--- config.mk ---
export PLATFORM = ihp-sg13g2
export DESIGN_NAME = unitate_fetch
export DESIGN_NICKNAME = d
export VERILOG_FILES = /design/src/rtl/unitate_fetch.sv
export SDC_FILE = /design/constraint.sdc
export NUM_CORES = 1
export LEC_CHECK = 0
export BUFFER_PORTS_ARGS = -buffer_cell sg13g2_buf_2
export CAP_MARGIN = 20
export CORE_MARGIN = 20
export CORE_UTILIZATION = 51
export DETAILED_ROUTE_END_ITERATION = 16
export GPL_TIMING_DRIVEN = 0
export PLACE_DENSITY_LB_ADDON = 0.05
export SLEW_MARGIN = 20
export SYNTH_ARGS = -nofsm -noshare
export SYNTH_HDL_FRONTEND = slang
export SYNTH_SLANG_ARGS = --single-unit
--- constraint.sdc ---
create_clock -name i_clk -period 1.95 [get_ports i_clk]
set_input_delay 0.39 -clock i_clk [delete_from_list [all_inputs] [get_ports i_clk]]
set_output_delay 0.39 -clock i_clk [all_outputs]
set_load 0.05 [all_outputs]
--- src/rtl/unitate_fetch.sv ---
// Fetch stage of the 8-bit core: owns the PC, runs one req/gnt/rvalid fetch at a
// time and hands instructions to decode. Define FETCH_CNT_EN to add o_fetch_cnt.
module unitate_fetch #(
  parameter int unsigned          PC_W     = 8,
  parameter int unsigned          INSTR_W  = 16,
  parameter logic [PC_W-1:0]      RESET_PC = '0
) (
  input  logic               i_clk,
  input  logic               i_rst_n,
  output logic [PC_W-1:0]    o_pc,
  input  logic [PC_W-1:0]    i_next_pc,
  input  logic               i_restart,
  input  logic [PC_W-1:0]    i_restart_pc,
  output logic               o_imem_req,
  output logic [PC_W-1:0]    o_imem_addr,
  input  logic               i_imem_gnt,
  input  logic               i_imem_rvalid,
  input  logic [INSTR_W-1:0] i_imem_rdata,
  output logic               o_instr_valid,
  output logic [INSTR_W-1:0] o_instr,
  output logic [PC_W-1:0]    o_instr_pc,
  input  logic               i_instr_ready
`ifdef FETCH_CNT_EN
  ,
  output logic [15:0]        o_fetch_cnt
`endif
);

  typedef enum logic [2:0] {
    S_IDLE  = 3'd0,
    S_REQ   = 3'd1,
    S_RESP  = 3'd2,
    S_HOLD  = 3'd3,
    S_DRAIN = 3'd4
  } state_t;

  state_t               r_state;
  state_t               w_next_state;
  logic [PC_W-1:0]      r_pc;
  logic [PC_W-1:0]      w_pc_next;
  logic                 r_req;
  logic                 r_valid;
  logic [INSTR_W-1:0]   r_instr;
  logic [PC_W-1:0]      r_instr_pc;
  logic                 w_capture;
  logic                 w_consume;

  // Restart overrides everything; a granted-but-unanswered fetch must be drained.
  always_comb begin
    w_next_state = r_state;
    w_capture    = 1'b0;
    w_consume    = 1'b0;
    if (i_restart) begin
      case (r_state)
        S_REQ:   w_next_state = i_imem_gnt    ? S_DRAIN : S_REQ;
        S_RESP:  w_next_state = i_imem_rvalid ? S_REQ   : S_DRAIN;
        S_DRAIN: w_next_state = i_imem_rvalid ? S_REQ   : S_DRAIN;
        default: w_next_state = S_REQ;
      endcase
    end else begin
      case (r_state)
        S_IDLE: w_next_state = S_REQ;
        S_REQ: begin
          if (i_imem_gnt) begin
            w_next_state = S_RESP;
          end
        end
        S_RESP: begin
          if (i_imem_rvalid) begin
            w_capture    = 1'b1;
            w_next_state = S_HOLD;
          end
        end
        S_HOLD: begin
          if (i_instr_ready) begin
            w_consume    = 1'b1;
            w_next_state = S_REQ;
          end
        end
        S_DRAIN: begin
          if (i_imem_rvalid) begin
            w_next_state = S_REQ;
          end
        end
        default: w_next_state = S_IDLE;
      endcase
    end
  end

  always_comb begin
    w_pc_next = r_pc;
    if (i_restart) begin
      w_pc_next = i_restart_pc;
    end else if (w_consume) begin
      w_pc_next = i_next_pc;
    end
  end

  // Moore outputs are registered from the next state so they line up with it.
  always_ff @(posedge i_clk or negedge i_rst_n) begin
    if (!i_rst_n) begin
      r_state <= S_IDLE;
      r_pc    <= RESET_PC;
      r_req   <= 1'b0;
      r_valid <= 1'b0;
    end else begin
      r_state <= w_next_state;
      r_pc    <= w_pc_next;
      r_req   <= (w_next_state == S_REQ);
      r_valid <= (w_next_state == S_HOLD);
    end
  end

  always_ff @(posedge i_clk or negedge i_rst_n) begin
    if (!i_rst_n) begin
      r_instr    <= '0;
      r_instr_pc <= '0;
    end else if (w_capture) begin
      r_instr    <= i_imem_rdata;
      r_instr_pc <= r_pc;
    end
  end

`ifdef FETCH_CNT_EN
  logic [15:0] r_fetch_cnt;

  always_ff @(posedge i_clk or negedge i_rst_n) begin
    if (!i_rst_n) begin
      r_fetch_cnt <= 16'd0;
    end else if (w_consume && (r_fetch_cnt != 16'hFFFF)) begin
      r_fetch_cnt <= r_fetch_cnt + 16'd1;
    end
  end

  assign o_fetch_cnt = r_fetch_cnt;
`endif

  assign o_pc          = r_pc;
  assign o_imem_addr   = r_pc;
  assign o_imem_req    = r_req;
  assign o_instr_valid = r_valid;
  assign o_instr       = r_instr;
  assign o_instr_pc    = r_instr_pc;

endmodule
==> results of run 1 <==
-- worst max-delay path: stages --
cell and delay, ns:
sg13g2_buf_2 0.07, sg13g2_buf_2 0.09, sg13g2_buf_1 0.14, sg13g2_a21oi_2 0.18
sg13g2_buf_2 0.14, sg13g2_buf_1 0.18, sg13g2_nand2_1 0.09, sg13g2_o21ai_1 0.04
-- per-stage QoR --
step                      std cells  cell area, µm²  worst slack (ns)  hold slack (ns)  utilization, %
after floorplan                 130            2960             0.928            0.310               -
after global placement          209            3670             0.786            0.292            67.4
after detailed placement        219            3740             0.501            0.302            68.8
after CTS                       231            3890             0.721            0.313            71.5
after global routing            231            3890             0.657            0.327            71.5
final                           231            3890             0.714            0.311            71.5
-- layer usage --
metal / track usage (%) / up-vias / share of wire [%]
Metal5: 0 / - / 0
Metal1: - / 668 / -
Metal3: 10.2 / 31 / 43
Metal2: 18.4 / 575 / 55
Metal4: 0.105 / 0 / 2.4
-- Yosys cell counts --
library cell / instances / area share, %
sg13g2_nand3b_1: 1 / 0.43
sg13g2_buf_1: 9 / 2.2
sg13g2_o21ai_1: 9 / 2.8
sg13g2_a21oi_2: 1 / 0.49
sg13g2_nand2b_1: 2 / 0.61
sg13g2_buf_2: 2 / 0.61
sg13g2_buf_8: 1 / 0.80
sg13g2_mux2_2: 4 / 2.7
sg13g2_buf_16: 2 / 3.1
sg13g2_and2_1: 10 / 3.1
sg13g2_mux2_1: 21 / 13
sg13g2_inv_4: 1 / 0.37
sg13g2_or2_1: 2 / 0.61
sg13g2_dfrbpq_1: 37 / 61
sg13g2_nor2b_1: 2 / 0.61
sg13g2_nor3_1: 1 / 0.31
sg13g2_nor2_1: 2 / 0.49
sg13g2_a22oi_1: 1 / 0.37
sg13g2_nand2_1: 9 / 2.2
sg13g2_nand3_1: 2 / 0.61
sg13g2_and3_1: 1 / 0.43
sg13g2_inv_2: 1 / 0.25
sg13g2_a21oi_1: 9 / 2.8
-- power by group --
group	switching [mW]	internal, mW
clock network	0.168	0.174
registers	0.102	1.39
logic	0.620	0.329
total	0.890	1.89
-- state kept, by name, indices dropped and copies added, names as in the netlist --
signal         cells
o_imem_addr        8
o_imem_req         1
o_instr           16
o_instr_pc         8
o_instr_valid      1
r_state            3
-- worst paths after layout --
| kind | startpoint | to | slack [ns] | cells past startpoint |
|---|---|---|---|---|
| hold reg to reg | o_imem_addr[7] | o_imem_addr[7] | 0.31 | 2 |
| setup / recovery | i_restart | o_imem_addr[6] | 0.71 | 8 |
| setup reg to reg | r_state[2] | o_instr_pc[5] | 0.75 | 7 |
| max in group asynchronous | i_rst_n | o_instr[2] | 1.08 | 3 |
| hold / removal | o_imem_addr[7] | o_imem_addr[7] | 0.31 | 2 |
| min in group asynchronous | i_rst_n | o_instr[6] | 0.58 | 2 |
-- final cells by class --
| type | instances | area [µm²] |
|---|---|---|
| Clock inverter | 3 | 16.3 |
| Timing Repair Buffer | 89 | 789 |
| Buffer | 14 | 198 |
| Multi-Input combinational cell | 77 | 927 |
| Clock buffer | 9 | 131 |
| Fill cell | 244 | 1550 |
| Inverter | 2 | 18.1 |
| Sequential cell | 37 | 1810 |
-- kinds of logic (layout without fill, tap and decap cells) --
group | Yosys count | in the layout
AO/OA/AOI/OAI | 20 | 20
multiplexers | 25 | 25
buffers and inverters | 16 | 117
AND/OR/NAND/NOR | 32 | 32
flip-flops | 37 | 37
==> run metrics, run 1 <==
Final Total Pwr=approximately 2.8 mW; largest driver fanout on the critical path=8; category of the most critical setup path=input pin to register; number of input and output port buffers inserted=79; simple-gate share of the synthesized area=a little under a tenth; minimum clock period=~1.2 ns; ant diodes=0; cell area after synthesis=between 0.002 and 0.003 mm²; Site Rows=19; maximum number of pins on one net before global-route repair=9; per-cell routed wire length=between 20 and 30 µm; total via count in the routed design=1274; wire length of the first global-routing pass=9890 µm; kind of path behind the tightest hold check=register to register; Setup Buffers After CTS=0; Fin. Hold Viols=0; number of max-fanout violations in the final report=0; starting density of the core=54.3%; # Taps=0; Detailed Route Iter0 Violations=34; Slew headroom=approximately nine tenths; Compound-Gate Fraction of Synth Area=6.38%; Fmax=roughly 0.8 GHz; Initial DRT Pass Iterations=4; Routability Congestion=0.595; max-slew violations=0; summed negative setup slack over all endpoints=0 ns; H-tree lvl count=3; post-route fraction of the period consumed by the critical path=a little under two thirds; total Metal4 wirelength after detailed routing=between 150 and 200 µm; static power due to leakage=between 100 and 150 nW; Worst Clk Skew=about 0.0034 ns; Total Nets Final=about 270; number of gates given a new drive strength after cts=0; Die Height=~120 µm; antenna-violating nets left=0; number of global-route vias before repair=about 1400; overall die area=between 0.01 and 0.015 mm²; post-synthesis cell count=130; unrepaired setup endpoints after global routing=false; clock tree root buffer cell=sg13g2_buf_4; endpoint kind of the worst setup timing path=register; Hold-fix buffers, CTS=0; number of warnings reported in the yosys synthesis log=1; fraction of synthesized cell area in xor and xnor cells=0%; clock buffers created by TritonCTS=9; Power Dens Cells=715 mW/mm²; combinational family with the most area after synthesis=multiplexers; share of final-layout standard cells stronger than drive strength 1=43.3%; number of antenna violations at the first check in global routing=0; buffers from clock root to sink, at most=2; Core Region=0.00545 mm²; Worst Path Required=2.04 ns; area growth from synthesis to layout=31.7%; total wirelength of the detailed-routed design=6560 µm; CTS tree=done; critical path arrival=approximately 1.3 ns; sink count of the clock tree=37; number of placed I/O pins=80; DP Wirelength=5530 µm; Net Count, Synth=168; Routed Metal2 length=between 3000 and 4000 µm; latest clock arrival within the worst-skew pair=about 0.22 ns; commonest non-fill, non-tap cell in the layout=sg13g2_buf_2; clock transition time at the flip-flop clock pins of the worst setup and hold paths=0.04 ns; highest ir drop seen on vdd=0.00361 V; outcome=complete, no violations; Post-Syn Area per Cell=approximately 23 µm²; Worst Max-Slew Pin Slew=approximately 0.23 ns; Tot GR Track Use=under 10%; GRT overflow=0; portion of the post-synthesis area used by sequential elements=between 60% and 70%; DRC violations left=0; total setup violations reported at the end of the flow=0; Routed Metal3 length=roughly 2800 µm; Horiz. Die Dim=~120 µm; synthesized flop and latch total=37; maximum capacitance violations=0; vias per cell=roughly 5.5; share of synthesized area spent on multiplexers=~16%; type of element launching the critical path=input pin; most frequent cells in the layout=sg13g2_buf_2, sg13g2_dfrbpq_1, sg13g2_mux2_1; library cells used by synthesis=23
Power figures use the tool's default switching activity.
==> inputs of run 2 (changes only) <==
CORE_UTILIZATION = 43   (was 51)
clock period = 1.1 ns   (was 1.95 ns; I/O delays follow)
==> run metrics, run 2 (same netlist as run 1, synthesis figures left out) <==
switching power of the nets=1.57 mW (+76%); Worst Clk Skew=0.00504 ns (+0.00167 ns); clock tree root buffer cell=sg13g2_buf_4; category of the most critical setup path=register to register; Detailed Route Iter0 Violations=45 (+32%); summed negative setup slack over all endpoints=0 ns (unchanged); vias per cell=5.41 (-1.8%); number of input and output port buffers inserted=79 (unchanged); overall die area=0.0151 mm² (+12%); Initial DRT Pass Iterations=4 (unchanged); number of antenna violations at the first check in global routing=0 (unchanged); minimum clock period=roughly 1.0 ns; post-route worst hold slack=0.194 ns (-0.117 ns); Final Total Pwr=4.93 mW (+77%); clock buffers created by TritonCTS=9 (unchanged); sink count of the clock tree=37 (unchanged); Die Height=123 µm (+5.8%); total setup violations reported at the end of the flow=0 (unchanged); buffers from clock root to sink, at most=2 (unchanged); Routed Metal2 length=3380 µm (-6.3%); CTS tree=done; wire length of the first global-routing pass=9630 µm (-2.6%); final non-filler cell total=232 (+0.43%); Worst Path Required=1.20 ns (-0.84 ns); static power due to leakage=189 nW (+49%); Tot GR Track Use=5.93% (-0.97 points); crit path from=r_state[2]; outcome=complete, no violations; post-route fraction of the period consumed by the critical path=between 90% and 100%; total via count in the routed design=1256 (-1.4%); ant diodes=0 (unchanged); highest ir drop seen on vdd=0.0236 V (+560%); switch share=31.8% (-0.21 points); number of instances on the worst hold path=2 (unchanged); starting density of the core=45.1% (-9.2 points); sequential fraction of design power=53.7% (about the same); flop-to-flop setup slack=0.09 ns (-0.66 ns); critical path arrival=1.11 ns (-0.21 ns); end of the critical path=o_instr[6]; type of element launching the critical path=register; number of max-fanout violations in the final report=0 (unchanged); number of placed I/O pins=80 (unchanged); FF-to-FF Start=r_state[2]; Routability Congestion=0.528 (-11%); latest clock arrival within the worst-skew pair=0.22 ns (about the same); most frequent cells in the layout=sg13g2_buf_2, sg13g2_dfrbpq_1, sg13g2_mux2_1; GRT overflow=0 (unchanged); maximum number of pins on one net before global-route repair=9 (unchanged); total Metal4 wirelength after detailed routing=87 µm (-45%); Setup Buffers After CTS=0 (unchanged); Total Nets Final=269 (+0.37%); end of the worst register-to-register path=o_instr[6]; logic gate share of total power=34.1% (about the same); largest driver fanout on the critical path=8 (unchanged); # Taps=0 (unchanged); kind of path behind the tightest hold check=input pin to register; DRC violations left=0 (unchanged); area growth from synthesis to layout=32.6%; commonest non-fill, non-tap cell in the layout=sg13g2_buf_2; max-slew violations=0 (unchanged); Fin. Hold Viols=0 (unchanged); antenna-violating nets left=0 (unchanged); total wirelength of the detailed-routed design=6260 µm (-4.6%); Fmax=0.993 GHz; clock transition time at the flip-flop clock pins of the worst setup and hold paths=0.04 ns (about the same); Routed Metal3 length=2790 µm (-0.29%); max FFs per register=16 (unchanged); cell-internal power=3.36 mW (+78%); clock network fraction of total power=12.2% (about the same); Power Dens Cells=1260 mW/mm² (+76%); Horiz. Die Dim=123 µm (+5.8%); Core Region=0.00655 mm² (+20%); number of global-route vias before repair=1419 (+4.7%); reg2reg path depth=7 (unchanged); H-tree lvl count=3 (unchanged); share of final-layout standard cells stronger than drive strength 1=45.3% (+2.0 points); unrepaired setup endpoints after global routing=false; Slew headroom=91.1% (+0.33 points); per-cell routed wire length=27.0 µm (-5.0%); Worst Max-Slew Pin Slew=0.223 ns (-0.00819 ns); Site Rows=21 (+2); endpoint kind of the worst setup timing path=register; maximum capacitance violations=0 (unchanged); DP Wirelength=5220 µm (-5.6%); placed cell count=220 (+0.46%)
==> run 2: cell types whose count changed in the layout (fill, tap and decap cells not counted) <==
cell | before | now
sg13g2_buf_2 | 81 | 82
sg13g2_dfrbpq_2 | 0 | 2
sg13g2_buf_4 | 9 | 11
sg13g2_dfrbpq_1 | 37 | 35
sg13g2_buf_1 | 19 | 17
==> run 2: how the worst min path moves through the flow <==
stage,slack (ns),end,startpoint
2_1_floorplan,0.31,r_state[1],r_state[2]
3_3_place_gp,0.30,o_imem_addr[7],o_imem_addr[7]
3_5_place_dp,0.31,o_imem_addr[5],o_imem_addr[5]
4_1_cts,0.19,o_instr[15],i_imem_rdata[15]
5_1_grt,0.17,o_instr[13],i_imem_rdata[13]
6_report,0.19,o_instr[15],i_imem_rdata[15]
==> run 2: timing repair <==
action / 4_1_cts / 5_1_grt
gates resized for setup: 3 / 4
endpoints found under the setup margin: 16 / 20
pin swaps: 0 / 0
hold buffers: 0 / 0
==> run 2: power groups by stage <==
| stage | Clock, mW | Combinational, mW | Sequential [mW] |
|---|---|---|---|
| 2_1_floorplan | 0 | 0.455 | 3.35 |
| 3_3_place_gp | 0 | 1.67 | 2.65 |
| 3_5_place_dp | 0 | 1.69 | 2.67 |
| 4_1_cts | 0.619 | 1.70 | 2.65 |
| 5_1_grt | 0.680 | 1.77 | 2.69 |
| 6_report | 0.602 | 1.68 | 2.65 |
==> run 2: worst max-delay path: stages, from the launching register on <==
cell,delay [ns]
sg13g2_dfrbpq_2,0.21
sg13g2_inv_2,0.03
sg13g2_nand3_1,0.09
sg13g2_or2_1,0.14
sg13g2_buf_8,0.10
sg13g2_buf_16,0.08
sg13g2_buf_4,0.10
sg13g2_mux2_1,0.14
==> run 2: layout make-up <==
type                       instances  area, µm²
fill                             359       2630
timing repair buffer              90        813
inverter                           2       18.1
multi-input combinational         77        927
clock buffer                       9        131
sequential                        37       1820
clock inverter                     3       16.3
buffer                            14        198
==> run 2: routing by layer <==
layer / up-vias / global-route usage, % / part of all wire [%]
Metal3: 22 / 9.60 / 45
Metal5: - / 0 / 0.048
Metal2: 563 / 14.7 / 54
Metal1: 669 / - / -
Metal4: 2 / 0 / 1.4
==> run 2: stage by stage <==
stage	utilization [%]	setup slack, ns	cell area [µm²]
finish	59.8	0.0932	3920
floorplan	-	0.245	2960
CTS	59.6	0.00566	3900
global placement	56.0	0.115	3670
detailed placement	57.3	-0.151	3750
global route	59.8	0.0141	3920
==> inputs of run 3 (changes only) <==
CORE_UTILIZATION = 44   (was 43)
CTS_BUF_LIST = sg13g2_buf_2 sg13g2_buf_4 sg13g2_buf_8   (was not set)
==> run metrics, run 3 (same netlist as run 1, synthesis figures left out) <==
Slew headroom=90.7% (-0.45 points); static power due to leakage=166 nW (-12%); area growth from synthesis to layout=33.3%; kind of path behind the tightest hold check=input pin to register; vias per cell=5.43 (+0.37%); latest clock arrival within the worst-skew pair=0.22 ns (about the same); sink count of the clock tree=37 (unchanged); number of placed I/O pins=80 (unchanged); Routed Metal3 length=2990 µm (+7.4%); placed cell count=220 (unchanged); total wirelength of the detailed-routed design=6410 µm (+2.4%); Routability Congestion=0.557 (+5.5%); Die Height=122 µm (-0.77%); share of final-layout standard cells stronger than drive strength 1=44.7% (-0.58 points); number of max-fanout violations in the final report=0 (unchanged); total via count in the routed design=1277 (+1.7%); clock transition time at the flip-flop clock pins of the worst setup and hold paths=0.04 ns (about the same); buffers from clock root to sink, at most=2 (unchanged); number of global-route vias before repair=1398 (-1.5%); FF-to-FF Start=r_state[2]; area of combinational cells with multiple inputs=927 µm² (unchanged); Power Dens Cells=1250 mW/mm² (-0.56%); clock tree root buffer cell=sg13g2_buf_4; number of input and output port buffers inserted=79 (unchanged); wire length of the first global-routing pass=9510 µm (-1.3%); number of antenna violations at the first check in global routing=0 (unchanged); area taken by flip-flops and latches=0.00182 mm² (+0.10%); commonest non-fill, non-tap cell in the layout=sg13g2_buf_2; clock buffers created by TritonCTS=9 (unchanged); minimum clock period=1.03 ns (+0.0232 ns); starting density of the core=47.9% (+2.8 points); DRC violations left=0 (unchanged); crit path from=r_state[2]; Site Rows=20 (-4.8%); largest driver fanout on the critical path=8 (unchanged); CTS tree=done; # Taps=0 (unchanged); most frequent cells in the layout=sg13g2_buf_2, sg13g2_dfrbpq_1, sg13g2_mux2_1, sg13g2_buf_1, sg13g2_buf_4; antenna-violating nets left=0 (unchanged); Tot GR Track Use=6.16% (+0.24 points); Fmax=0.971 GHz (-2.3%); Worst Clk Skew=0.00326 ns (-0.00178 ns); per-cell routed wire length=27.3 µm (+1.1%); Worst Max-Slew Pin Slew=0.234 ns (+0.0114 ns); Fin. Hold Viols=0 (unchanged); type of element launching the critical path=register; end of the worst register-to-register path=o_instr[0]; Total Nets Final=272 (+1.1%); end of the critical path=o_instr[0]; Routed Metal2 length=3350 µm (-0.65%); total setup violations reported at the end of the flow=0 (unchanged); category of the most critical setup path=register to register; flop-to-flop setup slack=0.07 ns (-0.02 ns); Core Region=0.00617 mm² (-5.9%); GRT overflow=0 (unchanged); final non-filler cell total=235 (+1.3%); fill cell total of the finished layout=322 (-10%); Detailed Route Iter0 Violations=45 (unchanged); post-route fraction of the period consumed by the critical path=93.6% (+2.1 points); outcome=complete, no violations; Final Total Pwr=4.93 mW (about the same); reg2reg path depth=7 (unchanged); max FFs per register=16 (unchanged); ant diodes=0 (unchanged); DP Wirelength=5300 µm (+1.5%); Horiz. Die Dim=122 µm (-0.77%); unrepaired setup endpoints after global routing=false; H-tree lvl count=3 (unchanged); max-slew violations=0 (unchanged); Hold-fix buffers, CTS=0 (unchanged); total Metal4 wirelength after detailed routing=56 µm (-36%); overall die area=0.0149 mm² (-1.5%); number of instances on the worst hold path=2 (unchanged); highest ir drop seen on vdd=0.00989 V (-58%); Worst Path Required=1.20 ns (about the same); maximum capacitance violations=0 (unchanged); critical path arrival=1.13 ns (+0.02 ns); endpoint kind of the worst setup timing path=register; Initial DRT Pass Iterations=4 (unchanged); maximum number of pins on one net before global-route repair=9 (unchanged)
## run 3: cell count changes in the layout (fill, tap and decap cells not counted)
cell / before / now
sg13g2_buf_2: 82 / 81
sg13g2_buf_1: 17 / 21
sg13g2_dfrbpq_2: 2 / 3
sg13g2_dfrbpq_1: 35 / 34
## run 3: timing repair
action                                  in CTS  in global routing
setup buffers                                0                  3
pin swaps                                    0                  1
resized for setup                            3                  4
endpoints found under the setup margin      16                 22
gates cloned                                 0                  0
## run 3: worst min path at each step
stage,endpoint,start,slack [ns]
6_report,o_instr[15],i_imem_rdata[15],0.20
5_1_grt,o_instr[6],i_imem_rdata[6],0.18
4_1_cts,o_instr_valid,i_imem_rvalid,0.18
3_5_place_dp,o_imem_addr[0],o_imem_addr[0],0.30
3_3_place_gp,o_imem_addr[0],o_imem_addr[0],0.29
2_1_floorplan,r_state[1],r_state[2],0.31
## run 3: area by class of cell
| cell class | instances | area share (%) |
|---|---|---|
| multi-input cells | 77 | 23.5 |
| repair buffers | 93 | 21.1 |
| flip-flops and latches | 37 | 46.1 |
| clock inverters | 3 | 0.414 |
| plain buffers | 14 | 5.02 |
| inverters | 2 | 0.460 |
| clock buffers | 9 | 3.31 |
## run 3: per-stage QoR
| step | hold slack, ns | cell area [µm²] | util, % | TNS [ns] | worst slack, ns |
|---|---|---|---|---|---|
| 2_1_floorplan | 0.310 | 2960 | - | 0 | 0.245 |
| 3_3_place_gp | 0.295 | 3670 | 59.5 | 0 | 0.100 |
| 3_5_place_dp | 0.303 | 3750 | 60.8 | -2.65 | -0.167 |
| 4_1_cts | 0.185 | 3910 | 63.4 | 0 | 0.000732 |
| 5_1_grt | 0.175 | 3940 | 63.9 | 0 | 0.0188 |
| 6_report | 0.196 | 3940 | 63.9 | 0 | 0.0700 |
## run 3: worst max-delay path, cell delays in order (launching register included)
cell	delay, ns
sg13g2_dfrbpq_2	0.22
sg13g2_inv_2	0.03
sg13g2_nand3_1	0.10
sg13g2_or2_1	0.14
sg13g2_buf_8	0.10
sg13g2_buf_16	0.08
sg13g2_buf_4	0.10
sg13g2_mux2_1	0.14
## run 3: per-layer routing
metal	track usage, %	up-vias	share of wire (%)
Metal5	0	-	0
Metal4	0	0	0.87
Metal3	10.1	8	47
Metal2	15.1	590	52
Metal1	-	679	-
## run 3: where the power goes
part | switching, mW | internal [mW]
clock | 0.297 | 0.308
combinational | 1.09 | 0.589
sequential | 0.170 | 2.47
total | 1.56 | 3.37
